This run uses the IHP SG13G2 PDK with a modified .lib file. The gates' delay, capacitance and power values were changed, so the results differ from those of the original IHP SG13G2. The other PDK files (.lef, .gds, wire RC) are unchanged.

### config.mk
export PLATFORM = ihp-sg13g2
export DESIGN_NAME = pea_enable_sched
export DESIGN_NICKNAME = d
export VERILOG_FILES = /design/src/rtl/pea_pkg.sv /design/src/rtl/pea_fifo_occupancy.sv /design/src/rtl/pea_enable_sched.sv
export SDC_FILE = /design/constraint.sdc
export NUM_CORES = 1
export LEC_CHECK = 0
export BUFFER_PORTS_ARGS = -buffer_cell sg13g2_buf_4
export CORE_MARGIN = 20
export CORE_UTILIZATION = 55
export CTS_BUF_LIST = sg13g2_buf_8
export CTS_CLUSTER_DIAMETER = 150
export CTS_CLUSTER_SIZE = 7
export DETAILED_ROUTE_END_ITERATION = 7
export LIB_FILES = /design/modified/sg13g2_stdcell_typ_1p20V_25C.lib
export PLACE_DENSITY = 0.84
export SLEW_MARGIN = 25
export SYNTH_ARGS = -nofsm -noshare
export SYNTH_HDL_FRONTEND = slang
export SYNTH_SLANG_ARGS = --single-unit
export TNS_END_PERCENT = 1
### constraint.sdc
create_clock -name clk -period 3.04 [get_ports clk]
set_clock_uncertainty 0.2 [all_clocks]
set_input_delay 0.304 -clock clk [delete_from_list [all_inputs] [get_ports clk]]
set_output_delay 0.304 -clock clk [all_outputs]
set_load 0.1 [all_outputs]
### src/rtl/pea_pkg.sv
// rtl/pea_pkg.sv - shared encodings, FSM states and helpers for the PEA enable scheduler
package pea_pkg;

    // next_mode_in encodings; 2 and 3 are reserved
    localparam logic [1:0] NM_SETUP_INSTR = 2'd0;
    localparam logic [1:0] NM_INSTR       = 2'd1;

    // instruction mode encodings; all other values are illegal
    localparam logic [7:0] MODE_STP = 8'd0;
    localparam logic [7:0] MODE_EVP = 8'd1;
    localparam logic [7:0] MODE_EVB = 8'd2;
    localparam logic [7:0] MODE_RST = 8'd3;

    typedef enum logic [1:0] {
        ST_EVAL   = 2'd0,
        ST_BUSY   = 2'd1,
        ST_SETTLE = 2'd2
    } state_e;

    // ceil(log2(value)); exact for the power-of-two depths used here
    function automatic int log2(input int value);
        int r;
        r = 0;
        for (int i = 0; i < 31; i++) begin
            if ((32'sd1 << i) < value) begin
                r = i + 1;
            end
        end
        return r;
    endfunction

endpackage

### src/rtl/pea_fifo_occupancy.sv
// rtl/pea_fifo_occupancy.sv - wrap-bit FIFO occupancy and pointer-corruption detect
//
// Ports:
//   wr_ptr_i  - write pointer, wrap bit in MSB
//   rd_ptr_i  - read pointer, wrap bit in MSB
//   occ_o     - (wr - rd) modulo 2^ptr_w
//   ptr_err_o - occupancy exceeds buffer_size, pointers cannot be valid
module pea_fifo_occupancy
    import pea_pkg::*;
#(
    parameter  int buffer_size = 1024,
    localparam int ptr_w       = log2(buffer_size) + 1
) (
    input  logic [ptr_w-1:0] wr_ptr_i,
    input  logic [ptr_w-1:0] rd_ptr_i,
    output logic [ptr_w-1:0] occ_o,
    output logic             ptr_err_o
);

    localparam logic [ptr_w-1:0] full_occ = ptr_w'(buffer_size);

    // The extra wrap bit makes full (occ == buffer_size) distinct from empty;
    // the subtraction wraps naturally at ptr_w bits.
    assign occ_o     = wr_ptr_i - rd_ptr_i;
    assign ptr_err_o = (occ_o > full_occ);

endmodule

### src/rtl/pea_enable_sched.sv
// rtl/pea_enable_sched.sv - registered, handshaked firing-rule scheduler for the PEA core
//
// Ports:
//   clk, rst                        - clock, synchronous active-high reset
//   next_mode_in, mode, arg2        - selects the next firing and its token count
//   wr/rd_ptr_command, wr/rd_ptr_data - FIFO pointers with wrap bit
//   result_free_space, status_free_space - free slots in the output FIFOs
//   invoke, done                    - core handshake
//   enable                          - registered firing permission
//   busy                            - firing in progress or pointers settling
//   fire_count                      - accepted invocations, wrapping
//   protocol_err                    - sticky handshake / pointer error
module pea_enable_sched
    import pea_pkg::*;
#(
    parameter  int buffer_size  = 1024,
    parameter  int arg_w        = 5,
    parameter  int check_output = 1,
    parameter  int cnt_w        = 16,
    localparam int ptr_w        = log2(buffer_size) + 1
) (
    input  logic             clk,
    input  logic             rst,
    input  logic [1:0]       next_mode_in,
    input  logic [7:0]       mode,
    input  logic [arg_w-1:0] arg2,
    input  logic [ptr_w-1:0] wr_ptr_command,
    input  logic [ptr_w-1:0] rd_ptr_command,
    input  logic [ptr_w-1:0] wr_ptr_data,
    input  logic [ptr_w-1:0] rd_ptr_data,
    input  logic [ptr_w-1:0] result_free_space,
    input  logic [ptr_w-1:0] status_free_space,
    input  logic             invoke,
    input  logic             done,
    output logic             enable,
    output logic             busy,
    output logic [cnt_w-1:0] fire_count,
    output logic             protocol_err
);

    localparam logic             chk_out = (check_output != 0);
    localparam logic [ptr_w-1:0] one     = ptr_w'(1);

    logic [ptr_w-1:0] cmd_occ;
    logic [ptr_w-1:0] data_occ;
    logic             cmd_err;
    logic             data_err;
    logic [ptr_w-1:0] arg_ext;
    logic             rule;

    state_e           state_q, state_d;
    logic             enable_q, enable_d;
    logic [cnt_w-1:0] fire_count_q, fire_count_d;
    logic             perr_q, perr_d;
    logic             accept;

    pea_fifo_occupancy #(.buffer_size(buffer_size)) u_cmd_occ (
        .wr_ptr_i  (wr_ptr_command),
        .rd_ptr_i  (rd_ptr_command),
        .occ_o     (cmd_occ),
        .ptr_err_o (cmd_err)
    );

    pea_fifo_occupancy #(.buffer_size(buffer_size)) u_data_occ (
        .wr_ptr_i  (wr_ptr_data),
        .rd_ptr_i  (rd_ptr_data),
        .occ_o     (data_occ),
        .ptr_err_o (data_err)
    );

    assign arg_ext = ptr_w'(arg2);

    // Firing rule. arg2 == 0 needs no special case: unsigned x >= 0 is true.
    always_comb begin
        rule = 1'b0;
        case (next_mode_in)
            NM_SETUP_INSTR: rule = (cmd_occ >= one);
            NM_INSTR: begin
                case (mode)
                    MODE_STP: rule = (data_occ >= arg_ext) &&
                                     (!chk_out || (result_free_space >= one));
                    MODE_EVP: rule = (data_occ >= one) &&
                                     (!chk_out || ((result_free_space >= one) &&
                                                   (status_free_space >= one)));
                    MODE_EVB: rule = (data_occ >= arg_ext) &&
                                     (!chk_out || ((result_free_space >= arg_ext) &&
                                                   (status_free_space >= arg_ext)));
                    MODE_RST: rule = 1'b1;
                    default:  rule = 1'b0;
                endcase
            end
            default: rule = 1'b0;
        endcase
        // Corrupt pointers on either FIFO veto every firing.
        if (cmd_err || data_err) begin
            rule = 1'b0;
        end
    end

    // invoke is judged against the registered enable, never against the live rule.
    assign accept = invoke && enable_q;

    always_ff @(posedge clk) begin
        if (rst) begin
            state_q      <= ST_EVAL;
            enable_q     <= 1'b0;
            fire_count_q <= '0;
            perr_q       <= 1'b0;
        end else begin
            state_q      <= state_d;
            enable_q     <= enable_d;
            fire_count_q <= fire_count_d;
            perr_q       <= perr_d;
        end
    end

    always_comb begin
        state_d = state_q;
        case (state_q)
            ST_EVAL:   if (accept) state_d = ST_BUSY;
            ST_BUSY:   if (done)   state_d = ST_SETTLE;
            ST_SETTLE: state_d = ST_EVAL;
            default:   state_d = ST_EVAL;
        endcase
    end

    // enable only follows the rule while already in EVAL, so the first EVAL
    // cycle after SETTLE still shows 0 and FIFO pointers get a full extra
    // cycle to reflect the finished firing.
    always_comb begin
        enable_d     = (state_q == ST_EVAL) && !accept && rule;
        fire_count_d = accept ? fire_count_q + 1'b1 : fire_count_q;
        perr_d       = perr_q
                     | (invoke && !enable_q)
                     | (done && (state_q != ST_BUSY))
                     | cmd_err | data_err;
        busy         = (state_q != ST_EVAL);
    end

    assign enable       = enable_q;
    assign fire_count   = fire_count_q;
    assign protocol_err = perr_q;

endmodule

### ihp-sg13g2_excerpts/config.mk
# Some lines of ihp-sg13g2/config.mk
# A value set with ?= is a default, which the design's own settings replace.
export DONT_USE_CELLS += \
sg13g2_lgcp_1 \
sg13g2_sighold \
sg13g2_slgcp_1 \
sg13g2_dfrbp_2
export CORE_MARGIN ?= 17.5
export PLACE_DENSITY ?= 0.65
export MIN_ROUTING_LAYER    ?= Metal2
export MAX_ROUTING_LAYER    ?= Metal5
### ihp-sg13g2_excerpts/tech.lef
# Some lines of ihp-sg13g2/lef/sg13g2_tech.lef
LAYER Metal1
  TYPE ROUTING ;
  DIRECTION HORIZONTAL ;
  PITCH 0.42 ;
  WIDTH 0.16 ;
END Metal1
LAYER Metal2
  TYPE ROUTING ;
  DIRECTION VERTICAL ;
  PITCH 0.48 ;
  WIDTH 0.20 ;
END Metal2
LAYER Metal3
  TYPE ROUTING ;
  DIRECTION HORIZONTAL ;
  PITCH 0.42 ;
  WIDTH 0.20 ;
END Metal3
LAYER Metal4
  TYPE ROUTING ;
  DIRECTION VERTICAL ;
  PITCH 0.48 ;
  WIDTH 0.20 ;
END Metal4
LAYER Metal5
  TYPE ROUTING ;
  DIRECTION HORIZONTAL ;
  PITCH 0.42 ;
  WIDTH 0.20 ;
END Metal5
# Some lines of ihp-sg13g2/lef/sg13g2_stdcell.lef
SITE CoreSite
  CLASS CORE ;
  SIZE 0.48 BY 3.78 ;
END CoreSite
### ihp-sg13g2_excerpts/setRC.tcl
# Some lines of ihp-sg13g2/setRC.tcl
# Resistance in kohm and capacitance in pF, per um of wire. Final timing uses extracted values instead.
set_layer_rc -layer Metal2 -resistance 2.53519E-03 -capacitance 1.69121E-04
set_layer_rc -layer Metal3 -resistance 1.54329E-03 -capacitance 1.82832E-04
set_layer_rc -layer Metal4 -resistance 6.31424E-04 -capacitance 1.66454E-04
set_layer_rc -layer Metal5 -resistance 6.84051E-04 -capacitance 8.57431E-05
set_wire_rc -signal -resistance 2.07259E-03 -capacitance 1.73072E-04
set_wire_rc -clock -resistance 2.48603E-03 -capacitance 1.44812E-04
### ihp-sg13g2_excerpts/modified/cells.lib
/* Modified .lib (not the original IHP SG13G2 values) */
/* An excerpt, not the whole library; the values are the modified ones that the flow read. It holds,
   for a selection of cell families, the type with the most total area after synthesis (run 1). It
   also covers part of the worst setup path after synthesis (run 1). Delay tables are given for some
   arcs of that path, cut to the rows and columns near its slews and loads. Where several tables fit
   an arc's edges, the slowest sets its delay; tables that set no delay on this path are left out.
   Further tables are examples, with their first few index points only. Other cells, attributes and
   tables are omitted. */
/* /design/modified/sg13g2_stdcell_typ_1p20V_25C.lib (modified) */
library (sg13g2_stdcell_typ_1p20V_25C) {
  delay_model : table_lookup;
  capacitive_load_unit (1,pf);
  leakage_power_unit : "1pW";
  time_unit : "1ns";
  voltage_unit : "1V";
  input_threshold_pct_fall : 50;
  input_threshold_pct_rise : 50;
  nom_voltage : 1.2;
  output_threshold_pct_fall : 50;
  output_threshold_pct_rise : 50;
  slew_lower_threshold_pct_fall : 20;
  slew_lower_threshold_pct_rise : 20;
  slew_upper_threshold_pct_fall : 80;
  slew_upper_threshold_pct_rise : 80;
  power_lut_template (POWER_7x7ds1) {
    variable_1 : input_transition_time;
    variable_2 : total_output_net_capacitance;
  }
  lu_table_template (TIMING_DELAY_7x7ds1) {
    variable_1 : input_net_transition;
    variable_2 : total_output_net_capacitance;
  }
  power_lut_template (passive_POWER_7x1ds1) {
    variable_1 : input_transition_time;
  }
  cell (sg13g2_a221oi_1) {
    area : 14.5152;
    cell_leakage_power : 78.928;
    pin (Y) {
      direction : "output";
      function : "!((A1*A2)+(B1*B2)+C1)";
      timing () {
        related_pin : "A1";
        timing_sense : negative_unate;
        timing_type : combinational;
        cell_rise (TIMING_DELAY_7x7ds1) {
          index_1 ("0.0186, 0.0966, 0.174");
          index_2 ("0.001, 0.0234");
          values ( \
            "0.116401, 0.335012", \
            "0.147299, 0.368202", \
            "0.168744, 0.393221" \
          );
        }
      }
      internal_power () {
        related_pin : "C1";
        rise_power (POWER_7x7ds1) {
          index_1 ("0.0186, 0.0966, 0.174");
          index_2 ("0.001, 0.0234, 0.039");
          values ( \
            "0.00261791, 0.0028374, 0.00283814", \
            "0.00251726, 0.00266953, 0.00269382", \
            "0.00261181, 0.002673, 0.00265202" \
          );
        }
      }
    }
    pin (A1) {
      direction : "input";
      capacitance : 0.0024919;
      rise_capacitance : 0.00247065;
      fall_capacitance : 0.00251315;
    }
    pin (A2) {
      direction : "input";
      capacitance : 0.00252207;
      rise_capacitance : 0.00256264;
      fall_capacitance : 0.00248152;
    }
    pin (B1) {
      direction : "input";
      capacitance : 0.00245661;
      rise_capacitance : 0.00244962;
      fall_capacitance : 0.00246359;
    }
    pin (B2) {
      direction : "input";
      capacitance : 0.0025373;
      rise_capacitance : 0.00259161;
      fall_capacitance : 0.00248299;
    }
    pin (C1) {
      direction : "input";
      capacitance : 0.00239896;
      rise_capacitance : 0.00246403;
      fall_capacitance : 0.00233388;
    }
  }
  cell (sg13g2_and2_1) {
    area : 9.072;
    pin (X) {
      direction : "output";
      function : "(A*B)";
      timing () {
        related_pin : "B";
        timing_sense : positive_unate;
        timing_type : combinational;
        cell_rise (TIMING_DELAY_7x7ds1) {
          index_1 ("0.0186, 0.0966");
          index_2 ("0.001, 0.0234");
          values ( \
            "0.0651952, 0.12853", \
            "0.0936394, 0.157701" \
          );
        }
      }
    }
    pin (A) {
      direction : "input";
      capacitance : 0.00300022;
      rise_capacitance : 0.00300236;
      fall_capacitance : 0.00299807;
    }
    pin (B) {
      direction : "input";
      capacitance : 0.00299262;
      rise_capacitance : 0.00305561;
      fall_capacitance : 0.00292963;
    }
  }
  cell (sg13g2_and3_1) {
    area : 12.7008;
    pin (X) {
      direction : "output";
      function : "(A*B*C)";
      timing () {
        related_pin : "C";
        timing_sense : positive_unate;
        timing_type : combinational;
        cell_rise (TIMING_DELAY_7x7ds1) {
          index_1 ("0.0186, 0.0966, 0.174");
          index_2 ("0.001, 0.0234");
          values ( \
            "0.0947287, 0.164058", \
            "0.12144, 0.19137", \
            "0.140557, 0.211828" \
          );
        }
      }
    }
    pin (A) {
      direction : "input";
      capacitance : 0.00299215;
      rise_capacitance : 0.00298375;
      fall_capacitance : 0.00300054;
    }
    pin (B) {
      direction : "input";
      capacitance : 0.002967;
      rise_capacitance : 0.00301671;
      fall_capacitance : 0.0029173;
    }
    pin (C) {
      direction : "input";
      capacitance : 0.00297653;
      rise_capacitance : 0.0030404;
      fall_capacitance : 0.00291265;
    }
  }
  cell (sg13g2_and4_1) {
    area : 14.5152;
    cell_leakage_power : 101.779;
    pin (X) {
      direction : "output";
      function : "(A*B*C*D)";
    }
    pin (A) {
      direction : "input";
      capacitance : 0.00279633;
      rise_capacitance : 0.00278055;
      fall_capacitance : 0.00281211;
    }
    pin (B) {
      direction : "input";
      capacitance : 0.00294503;
      rise_capacitance : 0.00298571;
      fall_capacitance : 0.00290435;
    }
    pin (C) {
      direction : "input";
      capacitance : 0.0029396;
      rise_capacitance : 0.00299126;
      fall_capacitance : 0.00288794;
    }
    pin (D) {
      direction : "input";
      capacitance : 0.002949;
      rise_capacitance : 0.0030118;
      fall_capacitance : 0.00288619;
    }
  }
  cell (sg13g2_buf_1) {
    area : 7.2576;
    cell_leakage_power : 68.3965;
    pin (X) {
      direction : "output";
      function : "A";
      timing () {
        related_pin : "A";
        timing_sense : positive_unate;
        timing_type : combinational;
        cell_rise (TIMING_DELAY_7x7ds1) {
          index_1 ("0.0186, 0.0966");
          index_2 ("0.001, 0.0234");
          values ( \
            "0.0447308, 0.103784", \
            "0.0746769, 0.134305" \
          );
        }
      }
    }
    pin (A) {
      direction : "input";
      capacitance : 0.00205968;
      rise_capacitance : 0.00208638;
      fall_capacitance : 0.00203299;
    }
  }
  cell (sg13g2_dfrbpq_1) {
    area : 48.9888;
    cell_leakage_power : 342.046;
    pin (Q) {
      direction : "output";
      function : "IQ";
      timing () {
        related_pin : "CLK";
        timing_sense : non_unate;
        timing_type : rising_edge;
        cell_rise (TIMING_DELAY_7x7ds1) {
          index_1 ("0.0186, 0.0966");
          index_2 ("0.0648, 0.108, 0.18, 0.3");
          values ( \
            "0.363681, 0.492787, 0.707898, 1.06625", \
            "0.404618, 0.533808, 0.749057, 1.10811" \
          );
        }
      }
    }
    pin (CLK) {
      direction : "input";
      capacitance : 0.00315744;
      rise_capacitance : 0.00338506;
      fall_capacitance : 0.00289187;
      internal_power () {
        rise_power (passive_POWER_7x1ds1) {
          index_1 ("0.0186, 0.0966, 0.174");
          values ( \
            "0.00695948, 0.00671611, 0.00673275" \
          );
        }
      }
    }
    pin (D) {
      direction : "input";
      capacitance : 0.00161837;
      rise_capacitance : 0.00160686;
      fall_capacitance : 0.00162988;
    }
    pin (RESET_B) {
      direction : "input";
      capacitance : 0.00579879;
      rise_capacitance : 0.00581011;
      fall_capacitance : 0.00578935;
    }
    ff (IQ,IQN) {
      clear : "RESET_B'";
      clocked_on : "CLK";
      next_state : "D";
    }
  }
  cell (sg13g2_inv_1) {
    area : 5.4432;
    cell_leakage_power : 39.692;
    pin (Y) {
      direction : "output";
      function : "!(A)";
      timing () {
        related_pin : "A";
        timing_sense : negative_unate;
        timing_type : combinational;
        cell_rise (TIMING_DELAY_7x7ds1) {
          index_1 ("0.0186, 0.0966, 0.174");
          index_2 ("0.001, 0.0234, 0.039");
          values ( \
            "0.0131614, 0.054334, 0.0820077", \
            "0.0254934, 0.0815226, 0.110299", \
            "0.031654, 0.103059, 0.135192" \
          );
        }
      }
    }
    pin (A) {
      direction : "input";
      capacitance : 0.0025807;
      rise_capacitance : 0.00262728;
      fall_capacitance : 0.00253414;
    }
  }
  cell (sg13g2_mux2_1) {
    area : 18.144;
    cell_leakage_power : 179.827;
    pin (X) {
      direction : "output";
      function : "(!S*A0)+(S*A1)";
      timing () {
        related_pin : "A0";
        timing_sense : positive_unate;
        timing_type : combinational;
        cell_rise (TIMING_DELAY_7x7ds1) {
          index_1 ("0.0186, 0.0966, 0.174");
          index_2 ("0.001, 0.0234, 0.039");
          values ( \
            "0.0738744, 0.139909, 0.181417", \
            "0.107082, 0.173428, 0.215026", \
            "0.12968, 0.196861, 0.238592" \
          );
        }
      }
    }
    pin (A0) {
      direction : "input";
      capacitance : 0.00239127;
      rise_capacitance : 0.00242779;
      fall_capacitance : 0.00235475;
    }
    pin (A1) {
      direction : "input";
      capacitance : 0.00248076;
      rise_capacitance : 0.00251713;
      fall_capacitance : 0.0024444;
    }
    pin (S) {
      direction : "input";
      capacitance : 0.00434327;
      rise_capacitance : 0.00438307;
      fall_capacitance : 0.00430347;
    }
  }
  cell (sg13g2_nand2_1) {
    area : 7.2576;
    pin (Y) {
      direction : "output";
      function : "!(A*B)";
      timing () {
        related_pin : "B";
        timing_sense : negative_unate;
        timing_type : combinational;
        cell_fall (TIMING_DELAY_7x7ds1) {
          index_1 ("0.0186, 0.0966, 0.174");
          index_2 ("0.001, 0.0234");
          values ( \
            "0.04032, 0.147401", \
            "0.0686486, 0.189819", \
            "0.0850669, 0.225813" \
          );
        }
      }
    }
    pin (A) {
      direction : "input";
      capacitance : 0.00369399;
      rise_capacitance : 0.00374738;
      fall_capacitance : 0.0036406;
    }
    pin (B) {
      direction : "input";
      capacitance : 0.00381199;
      rise_capacitance : 0.00396292;
      fall_capacitance : 0.00366106;
    }
  }
  cell (sg13g2_nand2b_1) {
    area : 9.072;
    cell_leakage_power : 90.0326;
    pin (Y) {
      direction : "output";
      function : "!(!A_N*B)";
    }
    pin (A_N) {
      direction : "input";
      capacitance : 0.00286999;
      rise_capacitance : 0.00290829;
      fall_capacitance : 0.00283169;
    }
    pin (B) {
      direction : "input";
      capacitance : 0.00387247;
      rise_capacitance : 0.00402395;
      fall_capacitance : 0.00372101;
    }
  }
  cell (sg13g2_nand3_1) {
    area : 9.072;
    pin (Y) {
      direction : "output";
      function : "!(A*B*C)";
      timing () {
        related_pin : "C";
        timing_sense : negative_unate;
        timing_type : combinational;
        cell_fall (TIMING_DELAY_7x7ds1) {
          index_1 ("0.0186, 0.0966");
          index_2 ("0.001, 0.0234");
          values ( \
            "0.0657238, 0.22139", \
            "0.0953268, 0.257327" \
          );
        }
      }
    }
    pin (A) {
      direction : "input";
      capacitance : 0.00368611;
      rise_capacitance : 0.00373215;
      fall_capacitance : 0.00364006;
    }
    pin (B) {
      direction : "input";
      capacitance : 0.00385215;
      rise_capacitance : 0.00398708;
      fall_capacitance : 0.00371721;
    }
    pin (C) {
      direction : "input";
      capacitance : 0.00381334;
      rise_capacitance : 0.00396832;
      fall_capacitance : 0.00365836;
    }
  }
  cell (sg13g2_nor2_1) {
    area : 7.2576;
    cell_leakage_power : 58.8757;
    pin (Y) {
      direction : "output";
      function : "!(A+B)";
      timing () {
        related_pin : "B";
        timing_sense : negative_unate;
        timing_type : combinational;
        cell_rise (TIMING_DELAY_7x7ds1) {
          index_1 ("0.0186, 0.0966, 0.174");
          index_2 ("0.001, 0.0234");
          values ( \
            "0.0315449, 0.149417", \
            "0.0519033, 0.180837", \
            "0.0629, 0.21044" \
          );
        }
      }
    }
    pin (A) {
      direction : "input";
      capacitance : 0.00325353;
      rise_capacitance : 0.00322303;
      fall_capacitance : 0.00328402;
    }
    pin (B) {
      direction : "input";
      capacitance : 0.00312339;
      rise_capacitance : 0.00320226;
      fall_capacitance : 0.00304451;
    }
  }
  cell (sg13g2_o21ai_1) {
    area : 9.072;
    cell_leakage_power : 134.238;
    pin (Y) {
      direction : "output";
      function : "!((A1+A2)*B1)";
      timing () {
        related_pin : "A1";
        timing_sense : negative_unate;
        timing_type : combinational;
        cell_rise (TIMING_DELAY_7x7ds1) {
          index_1 ("0.0186, 0.0966");
          index_2 ("0.001, 0.0234, 0.039");
          values ( \
            "0.05481, 0.183374, 0.271407", \
            "0.0781856, 0.209946, 0.298211" \
          );
        }
      }
    }
    pin (A1) {
      direction : "input";
      capacitance : 0.00370871;
      rise_capacitance : 0.0038106;
      fall_capacitance : 0.00360681;
    }
    pin (A2) {
      direction : "input";
      capacitance : 0.00367466;
      rise_capacitance : 0.00388029;
      fall_capacitance : 0.00346903;
    }
    pin (B1) {
      direction : "input";
      capacitance : 0.00353059;
      rise_capacitance : 0.00362958;
      fall_capacitance : 0.0034316;
    }
  }
  cell (sg13g2_or2_1) {
    area : 9.072;
    cell_leakage_power : 65.4901;
    pin (X) {
      direction : "output";
      function : "(A+B)";
      timing () {
        related_pin : "A";
        timing_sense : positive_unate;
        timing_type : combinational;
        cell_rise (TIMING_DELAY_7x7ds1) {
          index_1 ("0.0186, 0.0966, 0.174");
          index_2 ("0.001, 0.0234");
          values ( \
            "0.0383294, 0.0831919", \
            "0.0636007, 0.108819", \
            "0.079898, 0.125708" \
          );
        }
      }
    }
    pin (A) {
      direction : "input";
      capacitance : 0.00281437;
      rise_capacitance : 0.0028036;
      fall_capacitance : 0.00282514;
    }
    pin (B) {
      direction : "input";
      capacitance : 0.00261872;
      rise_capacitance : 0.00267781;
      fall_capacitance : 0.00255961;
    }
  }
  cell (sg13g2_tiehi) {
    area : 7.2576;
    cell_leakage_power : 41.2269;
    pin (L_HI) {
      direction : "output";
      function : "1";
    }
  }
  cell (sg13g2_xnor2_1) {
    area : 14.5152;
    cell_leakage_power : 149.971;
    pin (Y) {
      direction : "output";
      function : "!(A^B)";
      internal_power () {
        related_pin : "B";
        rise_power (POWER_7x7ds1) {
          index_1 ("0.0186, 0.0966, 0.174");
          index_2 ("0.001, 0.0234");
          values ( \
            "0.00668191, 0.00665414", \
            "0.00639867, 0.0065311", \
            "0.00640336, 0.00654281" \
          );
        }
      }
    }
    pin (A) {
      direction : "input";
      capacitance : 0.00466609;
      rise_capacitance : 0.00469363;
      fall_capacitance : 0.00463854;
    }
    pin (B) {
      direction : "input";
      capacitance : 0.0042233;
      rise_capacitance : 0.00424098;
      fall_capacitance : 0.00420562;
    }
  }
  cell (sg13g2_xor2_1) {
    area : 14.5152;
    pin (X) {
      direction : "output";
      function : "(A^B)";
      timing () {
        related_pin : "B";
        timing_sense : positive_unate;
        timing_type : combinational;
        when : "!A";
        cell_fall (TIMING_DELAY_7x7ds1) {
          index_1 ("0.0186, 0.0966, 0.174");
          index_2 ("0.001, 0.0234");
          values ( \
            "0.0914899, 0.16032", \
            "0.126761, 0.197223", \
            "0.150779, 0.223015" \
          );
        }
      }
    }
    pin (A) {
      direction : "input";
      capacitance : 0.00476857;
      rise_capacitance : 0.00482533;
      fall_capacitance : 0.00471181;
    }
    pin (B) {
      direction : "input";
      capacitance : 0.00426256;
      rise_capacitance : 0.00432992;
      fall_capacitance : 0.00419519;
    }
  }
}
Results with the modified .lib:
Cells and area after synthesis (run 1), for the excerpt's cell types.
Cells by type: dfrbpq_1 (number 20, area 979.8 µm²); xnor2_1 (number 18, area 261.3 µm²); a221oi_1 (number 17, area 246.8 µm²); nor2_1 (number 33, area 239.5 µm²); nand2b_1 (number 26, area 235.9 µm²); nand2_1 (number 30, area 217.7 µm²); xor2_1 (number 15, area 217.7 µm²); o21ai_1 (number 22, area 199.6 µm²); inv_1 (number 28, area 152.4 µm²); nand3_1 (number 12, area 108.9 µm²); and4_1 (number 5, area 72.6 µm²); buf_1 (number 8, area 58.1 µm²); and3_1 (number 4, area 50.8 µm²); and2_1 (number 5, area 45.4 µm²); or2_1 (number 5, area 45.4 µm²); mux2_1 (number 2, area 36.3 µm²); tiehi (number 1, area 7.3 µm²); types not in the excerpt (22) (number 115, area 1277.1 µm²); total (number 366, area 4452.3 µm²).

Slew, load and delay along the worst setup path after synthesis (run 1). No wires, ideal clock.

Kind: reg2reg. Launch clock arrival: 0.0000 ns.

Arc by arc: dfrbpq_1 (arc CLK -> Q, transitions rise -> rise, input slew 0.0000 ns, fanout 5, load 0.1127 pF, cell delay 0.4969 ns, output arrival 0.4969 ns); and4_1 (arc D -> X, transitions rise -> rise, input slew 0.4979 ns, fanout 3, load 0.0112 pF, cell delay 0.2633 ns, output arrival 0.7602 ns); and3_1 (arc C -> X, transitions rise -> rise, input slew 0.0742 ns, fanout 2, load 0.0082 pF, cell delay 0.1362 ns, output arrival 0.8964 ns); nand2_1 (arc B -> Y, transitions rise -> fall, input slew 0.0593 ns, fanout 2, load 0.0072 pF, cell delay 0.0870 ns, output arrival 0.9834 ns); nor2_1 (arc B -> Y, transitions fall -> rise, input slew 0.1410 ns, fanout 4, load 0.0152 pF, cell delay 0.1466 ns, output arrival 1.1300 ns); and4_1 (arc D -> X, transitions rise -> rise, input slew 0.1385 ns, fanout 4, load 0.0152 pF, cell delay 0.2132 ns, output arrival 1.3433 ns); and4_1 (arc D -> X, transitions rise -> rise, input slew 0.0871 ns, fanout 2, load 0.0073 pF, cell delay 0.1726 ns, output arrival 1.5159 ns); and2_1 (arc B -> X, transitions rise -> rise, input slew 0.0615 ns, fanout 3, load 0.0122 pF, cell delay 0.1126 ns, output arrival 1.6285 ns); nand3_1 (arc C -> Y, transitions rise -> fall, input slew 0.0671 ns, fanout 1, load 0.0042 pF, cell delay 0.1069 ns, output arrival 1.7354 ns); xor2_1 (arc B -> X, transitions fall -> fall, input slew 0.1490 ns, fanout 1, load 0.0030 pF, cell delay 0.1496 ns, output arrival 1.8850 ns); nor2_1 (arc B -> Y, transitions fall -> rise, input slew 0.1042 ns, fanout 1, load 0.0016 pF, cell delay 0.0565 ns, output arrival 1.9415 ns).

Arrival: 1.9415 ns. Data required time: 2.7066 ns. Path slack: 0.7650 ns.

Results with the modified .lib:
==> results of run 1 <==
-- worst max-delay path: cells and delay by family (launching register included) --
kind,cells,cell delay [ns]
simple gates,9,1.38
xor+xnor,1,0.14
flops,1,0.24
-- registers in the layout, summed over array words and instances, names as in the netlist --
register / cells
fire_count: 16
state_q: 2
enable: 1
protocol_err: 1
-- final cells by class --
cell class | instances | area share
sequential | 20 | 0.162
multi-input combinational | 300 | 0.518
tie | 20 | 0.0240
timing repair buffer | 106 | 0.251
clock buffer | 5 | 0.0195
inverter | 29 | 0.0264
-- through the flow --
| stage | total power (uW) | hold slack, ns |
|---|---|---|
| after floorplan | 349 | 0.0909 |
| after CTS | 589 | 0.112 |
| after global routing | 621 | 0.112 |
| after detailed placement | 426 | 0.123 |
| after global placement | 421 | 0.117 |
| final | 588 | 0.115 |
-- placed cells by master, fill, tap and decap left out --
cell type / instances
o21ai_1: 22
a22oi_1: 5
or4_1: 3
nor3_1: 10
a21oi_1: 21
a21oi_2: 1
nor2_1: 33
nand3_1: 12
nand2b_1: 26
nor3_2: 2
and3_1: 4
buf_1: 3
buf_8: 5
nor4_2: 1
tiehi: 20
or3_2: 1
or2_1: 5
mux2_1: 2
xor2_1: 15
inv_1: 28
nand2_2: 2
and4_1: 5
a21o_1: 9
nor2b_2: 1
or3_1: 2
nand2_1: 30
and2_1: 5
xnor2_1: 18
or2_2: 1
dfrbpq_1: 20
nand3b_1: 8
nor4_1: 15
inv_2: 1
nand2b_2: 4
buf_4: 103
nor2b_1: 17
a221oi_1: 17
nand4_1: 3
-- layer usage --
metal / vias up / track usage / wire length [um]
Metal3: 36 / 0.132 / 4340
Metal4: 0 / 0 / 150
Metal2: 1172 / 0.230 / 6080
Metal5: - / 0 / 0
Metal1: 1507 / - / -
-- worst max-delay path by stage --
stage / end / cells after the start
after floorplan: fire_count[15] / 10
after global placement: enable / 11
after global routing: fire_count[15] / 10
after CTS: enable / 11
final: fire_count[15] / 10
after detailed placement: enable / 11
-- power groups by stage --
stage / Combinational, uW / Sequential, uW / Clock, uW
after floorplan: 115 / 235 / 0
after global placement: 192 / 229 / 0
after detailed placement: 197 / 229 / 0
after CTS: 198 / 227 / 164
after global routing: 220 / 227 / 173
final: 199 / 227 / 162
-- logic make-up (layout without fill, tap and decap cells) --
| kind of cell | after synthesis | in the layout | share of synthesized area |
|---|---|---|---|
| AO/OA/AOI/OAI | 75 | 75 | 0.184 |
| XOR/XNOR | 33 | 33 | 0.108 |
| buffers and inverters | 45 | 140 | 0.0742 |
| flip-flops | 20 | 20 | 0.220 |
| multiplexers | 2 | 2 | 0.00815 |
| other | 1 | 20 | 0.00163 |
| AND/OR/NAND/NOR | 190 | 190 | 0.404 |
==> out/results.ini, run 1 <==
[outcome]
outcome = finished clean

[final_layout]
diodes = 0
syn_to_final_growth_pct = 36.0
utilization = 0.776
regArea_um2 = 980
fillerInstances = 374
finalNetCount = 567
drive_above_1_share = 0.254
final_cell_area_mm2 = 0.00605
final_cells = 480
multi_input_area_mm2 = 0.00314

[routing]
via_per_inst = 5.66
drtAntennaViolNets = 0
vias = 2715
routed_wl_mm = 10.6
drtIter0Drc = 138
drt_first_pass_iters = 4
routedWlPerCell_um = 22.0
drc = 0

[sta]
setup_slack_ns = 0.963
relSlewSlack = 0.883
fanout_violations = 0
min_period_over_period = 0.683
hold_violations = 0
rsz0062_at_grt = false
fmax_ghz = 0.481
finalSetupViolCount = 0
tns_ns = 0
period_minus_slack_ns = 2.08
worst_pin_slew_ns = 0.293
maxSlewViolCount = 0

[worst_setup_path]
critPathKind = reg2reg
crit_path_max_fanout = 5
critPathRequiredTime_ns = 2.83
r2r-start = enable
cpMostUsedCell = and4_1
rr_endpoint = fire_count[15]
crit_path_max_incr_delay_ns = 0.25
crit_path_top_delay_cell = and4_1
reg2reg_setup_slack_ns = 0.96
path_cells = and4_1 -> and3_1 -> nand2_1 -> nor2_1 -> and4_1 -> and4_1 -> and2_1 -> nand3_1 -> xor2_1 -> nor2_1
endpoint_kind = flip-flop
crit_arrival_ns = 1.87
r2r_cells = 10
cp-startpoint = enable
worst_setup_path_start_kind = flip-flop

[grt]
antenna_found_initial = 0
grtUsageTotal = 0.0871
grt_pass1_wl_mm = 17.3
grt_max_degree = 9
overflow = 0
grt_pass1_vias = 2801

[power_and_ir_drop]
switching_share = 0.299
p_leak_uw = 0.103
clock_power_share = 0.275
power_frac_comb = 0.339
seqPwrFrac = 0.386
peakVddDrop_mv = 1.28
p_int_uw = 412
netSwitchingPower_uw = 176
powerDensity_mw_per_mm2 = 97.1

[yosys]
synth-main-ff-cell = dfrbpq_1
yosys_warnings = 1
yosysTopAreaCell = dfrbpq_1
synth_cell_types = 39
ys_top_cells_by_area = dfrbpq_1 (22%), xnor2_1 (5.9%), a221oi_1 (5.5%)
yosysTopAreaCellShare = 0.220
yosysMostFrequentCell = nor2_1
postSynthCellCount = 366
seq_area_frac_synth = 0.220
syn_area_mm2 = 0.00445
ys_ff_latch = 20
synthTopCellsByCount = nor2_1 (33), nand2_1 (30), inv_1 (28)
avgSynthCellArea_um2 = 12.2

[clock_network]
cts_tree = built
holdBufCountCts = 0
clock_latency_ns = 0.12
cts_htree_levels = 2
root_buffer = buf_8
cts.sinks = 20
cts_setup_buffers = 0
cts_resized = 0
clk_pin_slew_ns = 0.02
cts_made_buffers = 5
cts_max_path_buffers = 2

[hold_path]
hold-path-endpoint = fire_count[12]
worstHoldPathCells = 2
hold_path_class = in2reg
hp-start = rst

[place]
port_buffers = 103
hpwl_mm = 9.15
preCtsSetupSlack_ns = 0.840
gp_congestion = 0.567
dp.cells = 475
place_area_mm2 = 0.00594

[die]
die_w_um = 130
core_area_mm2 = 0.00780
die_height_um = 130
dieArea_mm2 = 0.0169
start_util = 0.571
taps = 0
row_count = 23
ios = 104

[run]
drv_cap = 0

No activity file was read; power rests on OpenSTA's default activity.
==> run 2: changes to the inputs <==
Settings changed: CORE_UTILIZATION 55 to 48, PLACE_DENSITY 0.84 to 0.77.
Clock period 3.04 ns to 1.77 ns, I/O delays scaled along.
Results with the modified .lib:
==> run 2 against run 1 <==
Compared with the run above: the run now ends with negative setup slack unresolved; largest cell class unchanged; core utilization is 1.2 points lower; hold slack lost 0.11 ns; routed wire length rose by 6.5%; register-to-register slack got worse by 0.93 ns; clock-buffer cell count did not move; total power is 81% higher; global-route usage fell by 0.29 points.
==> out/results.ini, run 2 (synthesized netlist as in run 1, its figures left out) <==
[outcome]
outcome = finished, violations left  ; was finished clean
violations = negative setup slack

[sta]
worst_pin_slew_ns = 0.256  ; was 0.293 ns
fanout_violations = 0  ; unchanged
min_period_over_period = 1.04
setup_slack_ns = -0.0761  ; was 0.963 ns
finalSetupViolCount = 2  ; was 0
fmax_ghz = 0.542
relSlewSlack = 0.898  ; was 0.883
whs_ns = 0.00667  ; was 0.115 ns
tns_ns = -0.136  ; was 0 ns
hold_violations = 0  ; unchanged
maxSlewViolCount = 0  ; unchanged
rsz0062_at_grt = true  ; was false
period_minus_slack_ns = 1.85

[worst_setup_path]
crit_path_top_delay_cell = a221oi_1  ; was and4_1
cpMostUsedCell = a221oi_1  ; was and4_1
crit_arrival_ns = 1.64  ; was 1.87 ns
critPathRequiredTime_ns = 1.56  ; was 2.83 ns
path_buf_inv = 4  ; was 0
endpoint_kind = flip-flop  ; unchanged
crit_path_max_fanout = 4  ; was 5
critPathKind = in2reg  ; was reg2reg
worst_setup_path_start_kind = input port  ; was flip-flop
crit_family = compound AO/OA/AOI/OAI gates  ; was simple AND/OR/NAND/NOR gates
path_cells = buf_4 -> buf_1 -> nor2b_1 -> a221oi_1 -> buf_2 -> or2_1 -> a221oi_1 -> buf_2 -> nand3_1 -> a21oi_1 -> o21ai_1 -> xnor2_1 -> a221oi_1 -> a21oi_2  ; was and4_1 -> and3_1 -> nand2_1 -> nor2_1 -> and4_1 -> and4_1 -> and2_1 -> nand3_1 -> xor2_1 -> nor2_1
crit_path_max_incr_delay_ns = 0.19  ; was 0.25 ns

[clock_network]
cts_max_path_buffers = 2  ; unchanged
cts_made_buffers = 5  ; unchanged
cts_tree = built  ; unchanged
clock_latency_ns = 0.12  ; about the same
root_buffer = buf_8  ; unchanged
cts.sinks = 20  ; unchanged
cts_htree_levels = 2  ; unchanged
clk_pin_slew_ns = 0.03  ; was 0.02 ns
holdBufCountCts = 0  ; unchanged

[place]
hpwl_mm = 9.87  ; was 9.15 mm
place_area_mm2 = 0.00643  ; was 0.00594 mm2
port_buffers = 103  ; unchanged
gp_congestion = 0.506  ; was 0.567

[routing]
drc = 0  ; unchanged
drtIter0Drc = 127  ; was 138
drt_first_pass_iters = 4  ; unchanged
via_per_inst = 5.33  ; was 5.66
vias = 2942  ; was 2715
routed_wl_mm = 11.3  ; was 10.6 mm
routedWlPerCell_um = 20.4  ; was 22.0 um
drtAntennaViolNets = 0  ; unchanged

[power_and_ir_drop]
peakVddDrop_mv = 2.66  ; was 1.28 mV
p_leak_uw = 0.121  ; was 0.103 uW
powerDensity_mw_per_mm2 = 160  ; was 97.1 mW/mm2

[final_layout]
final_common_cell = buf_4  ; unchanged
regArea_um2 = 987  ; was 980 um2
diodes = 0  ; unchanged
final_cell_mix = buf_4 (102), buf_1 (66), nor2_1 (32), inv_1 (31), nand2_1 (29)  ; was buf_4 (103), nor2_1 (33), nand2_1 (30), inv_1 (28), nand2b_1 (26)
syn_to_final_growth_pct = 49.4  ; was 36.0%
drive_above_1_share = 0.250  ; was 0.254
finalNetCount = 636  ; was 567
fillerInstances = 415  ; was 374
utilization = 0.764  ; was 0.776
multi_input_area_mm2 = 0.00317  ; was 0.00314 mm2
final_cell_area_mm2 = 0.00665  ; was 0.00605 mm2
largest_reg_flops = 16  ; unchanged

[grt]
overflow = 0  ; unchanged
grt_pass1_vias = 3046  ; was 2801
grtUsageTotal = 0.0842  ; was 0.0871
grt_max_degree = 9  ; unchanged
grt_pass1_wl_mm = 18.0  ; was 17.3 mm
antenna_found_initial = 0  ; unchanged

[run]
drv_cap = 0  ; unchanged

[die]
die_height_um = 136  ; was 130 um
core_area_mm2 = 0.00871  ; was 0.00780 mm2
start_util = 0.511  ; was 0.571
die_w_um = 136  ; was 130 um
ios = 104  ; unchanged
taps = 0  ; unchanged
dieArea_mm2 = 0.0186  ; was 0.0169 mm2
row_count = 24  ; was 23

[hold_path]
hold_path_class = in2reg  ; unchanged

==> run 2: path summary, 6_finish.rpt <==
| kind | start | cells after the start | slack, ns | to |
|---|---|---|---|---|
| setup reg to reg | fire_count[1] | 10 | 0.03 | fire_count[15] |
| hold reg to reg | state_q[1] | 1 | 0.13 | state_q[0] |
| setup / recovery | rd_ptr_data[1] | 14 | -0.08 | protocol_err |
| hold / removal | rst | 2 | 0.007 | fire_count[3] |
==> run 2: repair_timing <==
action | CTS | global route
endpoints found under the setup margin | 2 | 4
resized for setup | 3 | 3
pin swaps | 15 | 1
setup buffers | 3 | 1
==> run 2: per-layer routing <==
layer / vias up / wire length [um] / GRT usage
Metal1: 1644 / - / -
Metal3: 34 / 4740 / 0.130
Metal4: 0 / 130 / 0
Metal5: - / 0 / 0
Metal2: 1264 / 6390 / 0.217
==> run 2: through the flow <==
step                std cells  total power, uW  worst slack, ns
floorplan                 385              600           -0.261
global placement          540              750           -0.181
detailed placement        540              760           -0.238
CTS                       551             1060          -0.0518
global route              552             1130           -0.210
finish                    552             1060          -0.0761
==> run 2: cell type report <==
cell class | instances | share of cell area
multi-input combinational | 300 | 0.476
inverter | 29 | 0.0240
clock inverter | 3 | 0.00245
timing repair buffer | 175 | 0.310
clock buffer | 5 | 0.0177
tie | 20 | 0.0218
sequential | 20 | 0.148
==> run 2: where the power goes <==
group / total [uW] / internal (uW) / switching, uW
Clock: 292 / 166 / 126
Sequential: 390 / 389 / 1.60
Combinational: 380 / 182 / 199
==> run 2: worst register-to-register path, stage delays in order, from the launching register on <==
cell,delay [ns]
dfrbpq_2,0.21
and4_1,0.16
and3_1,0.14
nand2_2,0.08
nor2_2,0.07
and4_1,0.17
and4_1,0.17
and2_2,0.12
nand3_1,0.11
xor2_1,0.13
nor2_1,0.05
==> run 3: changes to the inputs <==
Settings changed: PLACE_DENSITY 0.77 to 0.78, SLEW_MARGIN 25 to 0, SYNTH_HIERARCHICAL from default to 1.
Results with the modified .lib:
==> run 3 against run 2 <==
Compared with the run above: the flow still finishes with violations (negative setup slack); non-clock buffer count grew 55; routed wire length up 9.2%; combinational power increased by 26%; flip-flop and latch count unchanged; critical endpoint is now enable; largest cell class unchanged.
==> out/results.ini, run 3 <==
[routing]
drtAntennaViolNets = 0  ; unchanged
routed_wl_mm = 12.3  ; was 11.3 mm
drc = 0  ; unchanged
drtIter0Drc = 163  ; was 127
routedWlPerCell_um = 20.1  ; was 20.4 um
via_per_inst = 5.27  ; was 5.33
vias = 3218  ; was 2942
drt_first_pass_iters = 4  ; unchanged

[sta]
relSlewSlack = 0.886  ; was 0.898
min_period_over_period = 1.27  ; was 1.04
tns_ns = -0.757  ; was -0.136 ns
fanout_violations = 0  ; unchanged
worst_pin_slew_ns = 0.285  ; was 0.256 ns
hold_violations = 0  ; unchanged
period_minus_slack_ns = 2.25  ; was 1.85 ns
fmax_ghz = 0.444  ; was 0.542 GHz
setup_slack_ns = -0.482  ; was -0.0761 ns
maxSlewViolCount = 0  ; unchanged
rsz0062_at_grt = true  ; unchanged
finalSetupViolCount = 2  ; unchanged

[final_layout]
final_cell_mix = buf_1 (123), buf_4 (102), nor2_1 (33), inv_1 (32), xnor2_1 (31)  ; was buf_4 (102), buf_1 (66), nor2_1 (32), inv_1 (31), nand2_1 (29)
diodes = 0  ; unchanged
syn_to_final_growth_pct = 58.4  ; was 49.4%
final_common_cell = buf_1  ; was buf_4
drive_above_1_share = 0.201  ; was 0.250
final_cell_area_mm2 = 0.00708  ; was 0.00665 mm2
largest_reg_flops = 16  ; unchanged
utilization = 0.813  ; was 0.764
finalNetCount = 698  ; was 636

[power_and_ir_drop]
p_int_uw = 778  ; was 736 uW
p_leak_uw = 0.103  ; was 0.121 uW
seqPwrFrac = 0.340  ; was 0.367
power_frac_comb = 0.416  ; was 0.358
switching_share = 0.322  ; was 0.307
clock_power_share = 0.244  ; was 0.275
netSwitchingPower_uw = 369  ; was 326 uW
powerDensity_mw_per_mm2 = 162  ; was 160 mW/mm2
peakVddDrop_mv = 1.80  ; was 2.66 mV

[die]
core_area_mm2 = 0.00871  ; unchanged
taps = 0  ; unchanged
die_height_um = 137  ; was 136 um
dieArea_mm2 = 0.0186  ; about the same
row_count = 24  ; unchanged
die_w_um = 137  ; was 136 um
start_util = 0.513  ; was 0.511
ios = 104  ; unchanged

[place]
gp_congestion = 0.520  ; was 0.506
hpwl_mm = 10.9  ; was 9.87 mm
preCtsSetupSlack_ns = -0.548  ; was -0.238 ns
place_area_mm2 = 0.00692  ; was 0.00643 mm2
port_buffers = 103  ; unchanged

[worst_setup_path]
r2r_cells = 7  ; was 10
crit_path_max_incr_delay_ns = 0.23  ; was 0.19 ns
crit_path_top_delay_cell = a221oi_1  ; unchanged
cpMostUsedCell = a221oi_1  ; unchanged
path_cells = buf_8 -> nor2b_2 -> a221oi_1 -> a221oi_1 -> a221oi_1 -> nand4_1 -> a221oi_1 -> buf_1 -> or3_1 -> buf_1 -> nand2_1 -> nor4_1 -> nand3_1 -> nand4_1 -> a21o_1 -> a221oi_1  ; was buf_4 -> buf_1 -> nor2b_1 -> a221oi_1 -> buf_2 -> or2_1 -> a221oi_1 -> buf_2 -> nand3_1 -> a21oi_1 -> o21ai_1 -> xnor2_1 -> a221oi_1 -> a21oi_2
critPathRequiredTime_ns = 1.55  ; was 1.56 ns
reg2reg_setup_slack_ns = 0.15  ; was 0.03 ns
rr_endpoint = fire_count[15]  ; unchanged
worst_setup_path_start_kind = input port  ; unchanged
critPathKind = in2reg  ; unchanged
crit_arrival_ns = 2.03  ; was 1.64 ns
crit_path_max_fanout = 3  ; was 4
r2r-start = fire_count[1]  ; unchanged
endpoint_kind = flip-flop  ; unchanged

[yosys]
synth_cell_types = 34  ; was 39
yosysTopAreaCell = dfrbpq_1  ; unchanged
avgSynthCellArea_um2 = 12.2  ; about the same
ys_ff_latch = 20  ; unchanged
seq_area_frac_synth = 0.219  ; was 0.220
ys_top_cells_by_area = dfrbpq_1 (22%), xnor2_1 (10%), nor2_1 (5.4%)  ; was dfrbpq_1 (22%), xnor2_1 (5.9%), a221oi_1 (5.5%)
yosys_warnings = 5  ; was 1
yosysTopAreaCellShare = 0.219  ; was 0.220
syn_area_mm2 = 0.00447  ; was 0.00445 mm2
yosysMostFrequentCell = nor2_1  ; unchanged
postSynthCellCount = 365  ; was 366
synthTopCellsByCount = nor2_1 (33), inv_1 (32), xnor2_1 (31)  ; was nor2_1 (33), nand2_1 (30), inv_1 (28)
synth-main-ff-cell = dfrbpq_1  ; unchanged

[grt]
gr-usage-metal4 = 0.00154  ; was 0
busiest_layer = Metal2  ; unchanged
gr-usage-metal2 = 0.247  ; was 0.217
grt_pass1_wl_mm = 19.6  ; was 18.0 mm
overflow = 0  ; unchanged
grtUsageTotal = 0.0919  ; was 0.0842
grtUsagemetal3 = 0.133  ; was 0.130
grt_max_degree = 9  ; unchanged
grt_pass1_vias = 3279  ; was 3046
antenna_found_initial = 0  ; unchanged

[clock_network]
clk_pin_slew_ns = 0.02  ; was 0.03 ns
cts.sinks = 20  ; unchanged
cts_tree = built  ; unchanged
cts_made_buffers = 5  ; unchanged
holdBufCountCts = 0  ; unchanged
cts_max_path_buffers = 2  ; unchanged
root_buffer = buf_8  ; unchanged
cts_htree_levels = 2  ; unchanged
clock_latency_ns = 0.12  ; about the same

[outcome]
violations = negative setup slack  ; unchanged
outcome = finished, violations left  ; unchanged

[hold_path]
hp-start = done  ; was rst
hold-path-endpoint = state_q[1]  ; was fire_count[3]
worstHoldPathCells = 3  ; was 2
hold_path_class = in2reg  ; unchanged

[run]
drv_cap = 0  ; unchanged

==> run 3: cells by family (layout without fill, tap and decap cells) <==
| group | count (synthesis) | in the layout | share of synthesized area |
|---|---|---|---|
| other | 1 | 20 | 0.00162 |
| buffers and inverters | 40 | 267 | 0.0633 |
| AOI/OAI and AO/OA | 76 | 76 | 0.179 |
| xor gates and xnor gates | 46 | 46 | 0.149 |
| DFF | 20 | 20 | 0.219 |
| and+or+nand+nor | 180 | 180 | 0.379 |
| muxes | 2 | 2 | 0.00812 |
==> run 3: layer usage <==
layer   vias up  wire length [um]  part of all wire
Metal1     1777                 -                 -
Metal4        0               320             0.026
Metal2     1368              6950              0.57
Metal3       73              5030              0.41
Metal5        -                 0                 0
==> run 3: cell type report <==
class,count,area [um2]
timing repair buffer,230,2450
multi-input combinational,304,3220
tie,20,145
sequential,20,980
inverter,32,174
clock buffer,5,118
fill,409,1630
==> run 3: power groups by stage <==
| stage | Clock [uW] | Combinational (uW) | Sequential, uW |
|---|---|---|---|
| after floorplan | 0 | 239 | 403 |
| after global placement | 0 | 450 | 393 |
| after detailed placement | 0 | 468 | 393 |
| after CTS | 284 | 470 | 390 |
| after global routing | 298 | 530 | 390 |
| final | 280 | 477 | 390 |
==> run 3: worst max path at each step <==
stage / endpoint / depth (start not counted) / slack (ns) / start
after global routing: enable / 16 / -0.66 / rd_ptr_command[0]
after CTS: enable / 15 / -0.42 / rd_ptr_command[0]
after floorplan: enable / 16 / -0.43 / rd_ptr_data[0]
after detailed placement: enable / 15 / -0.55 / rd_ptr_command[0]
final: enable / 16 / -0.48 / rd_ptr_command[0]
after global placement: enable / 16 / -0.41 / rd_ptr_data[0]
==> run 3: metrics by stage <==
stage	total power (uW)	hold slack, ns	instances
2_1_floorplan	642	0.0631	384
3_3_place_gp	843	0.118	602
3_5_place_dp	861	0.123	602
4_1_cts	1140	0.00558	607
5_1_grt	1220	0.00607	611
6_report	1150	0.00993	611
==> run 3: worst max-delay path, delay by kind of cell <==
kind	cells	cell delay, ns
buffers and inverters	3	0.22
AO/OA/AOI/OAI	6	0.86
AND/OR/NAND/NOR	7	0.77
==> run 3: what timing repair did <==
| action | CTS | global route |
|---|---|---|
| endpoints found under the setup margin | 2 | 2 |
| setup buffers | 0 | 5 |
| pin swaps | 1 | 13 |
| gates cloned | 0 | 0 |
| hold endpoints to repair | 0 | 0 |
| resized for setup | 1 | 1 |
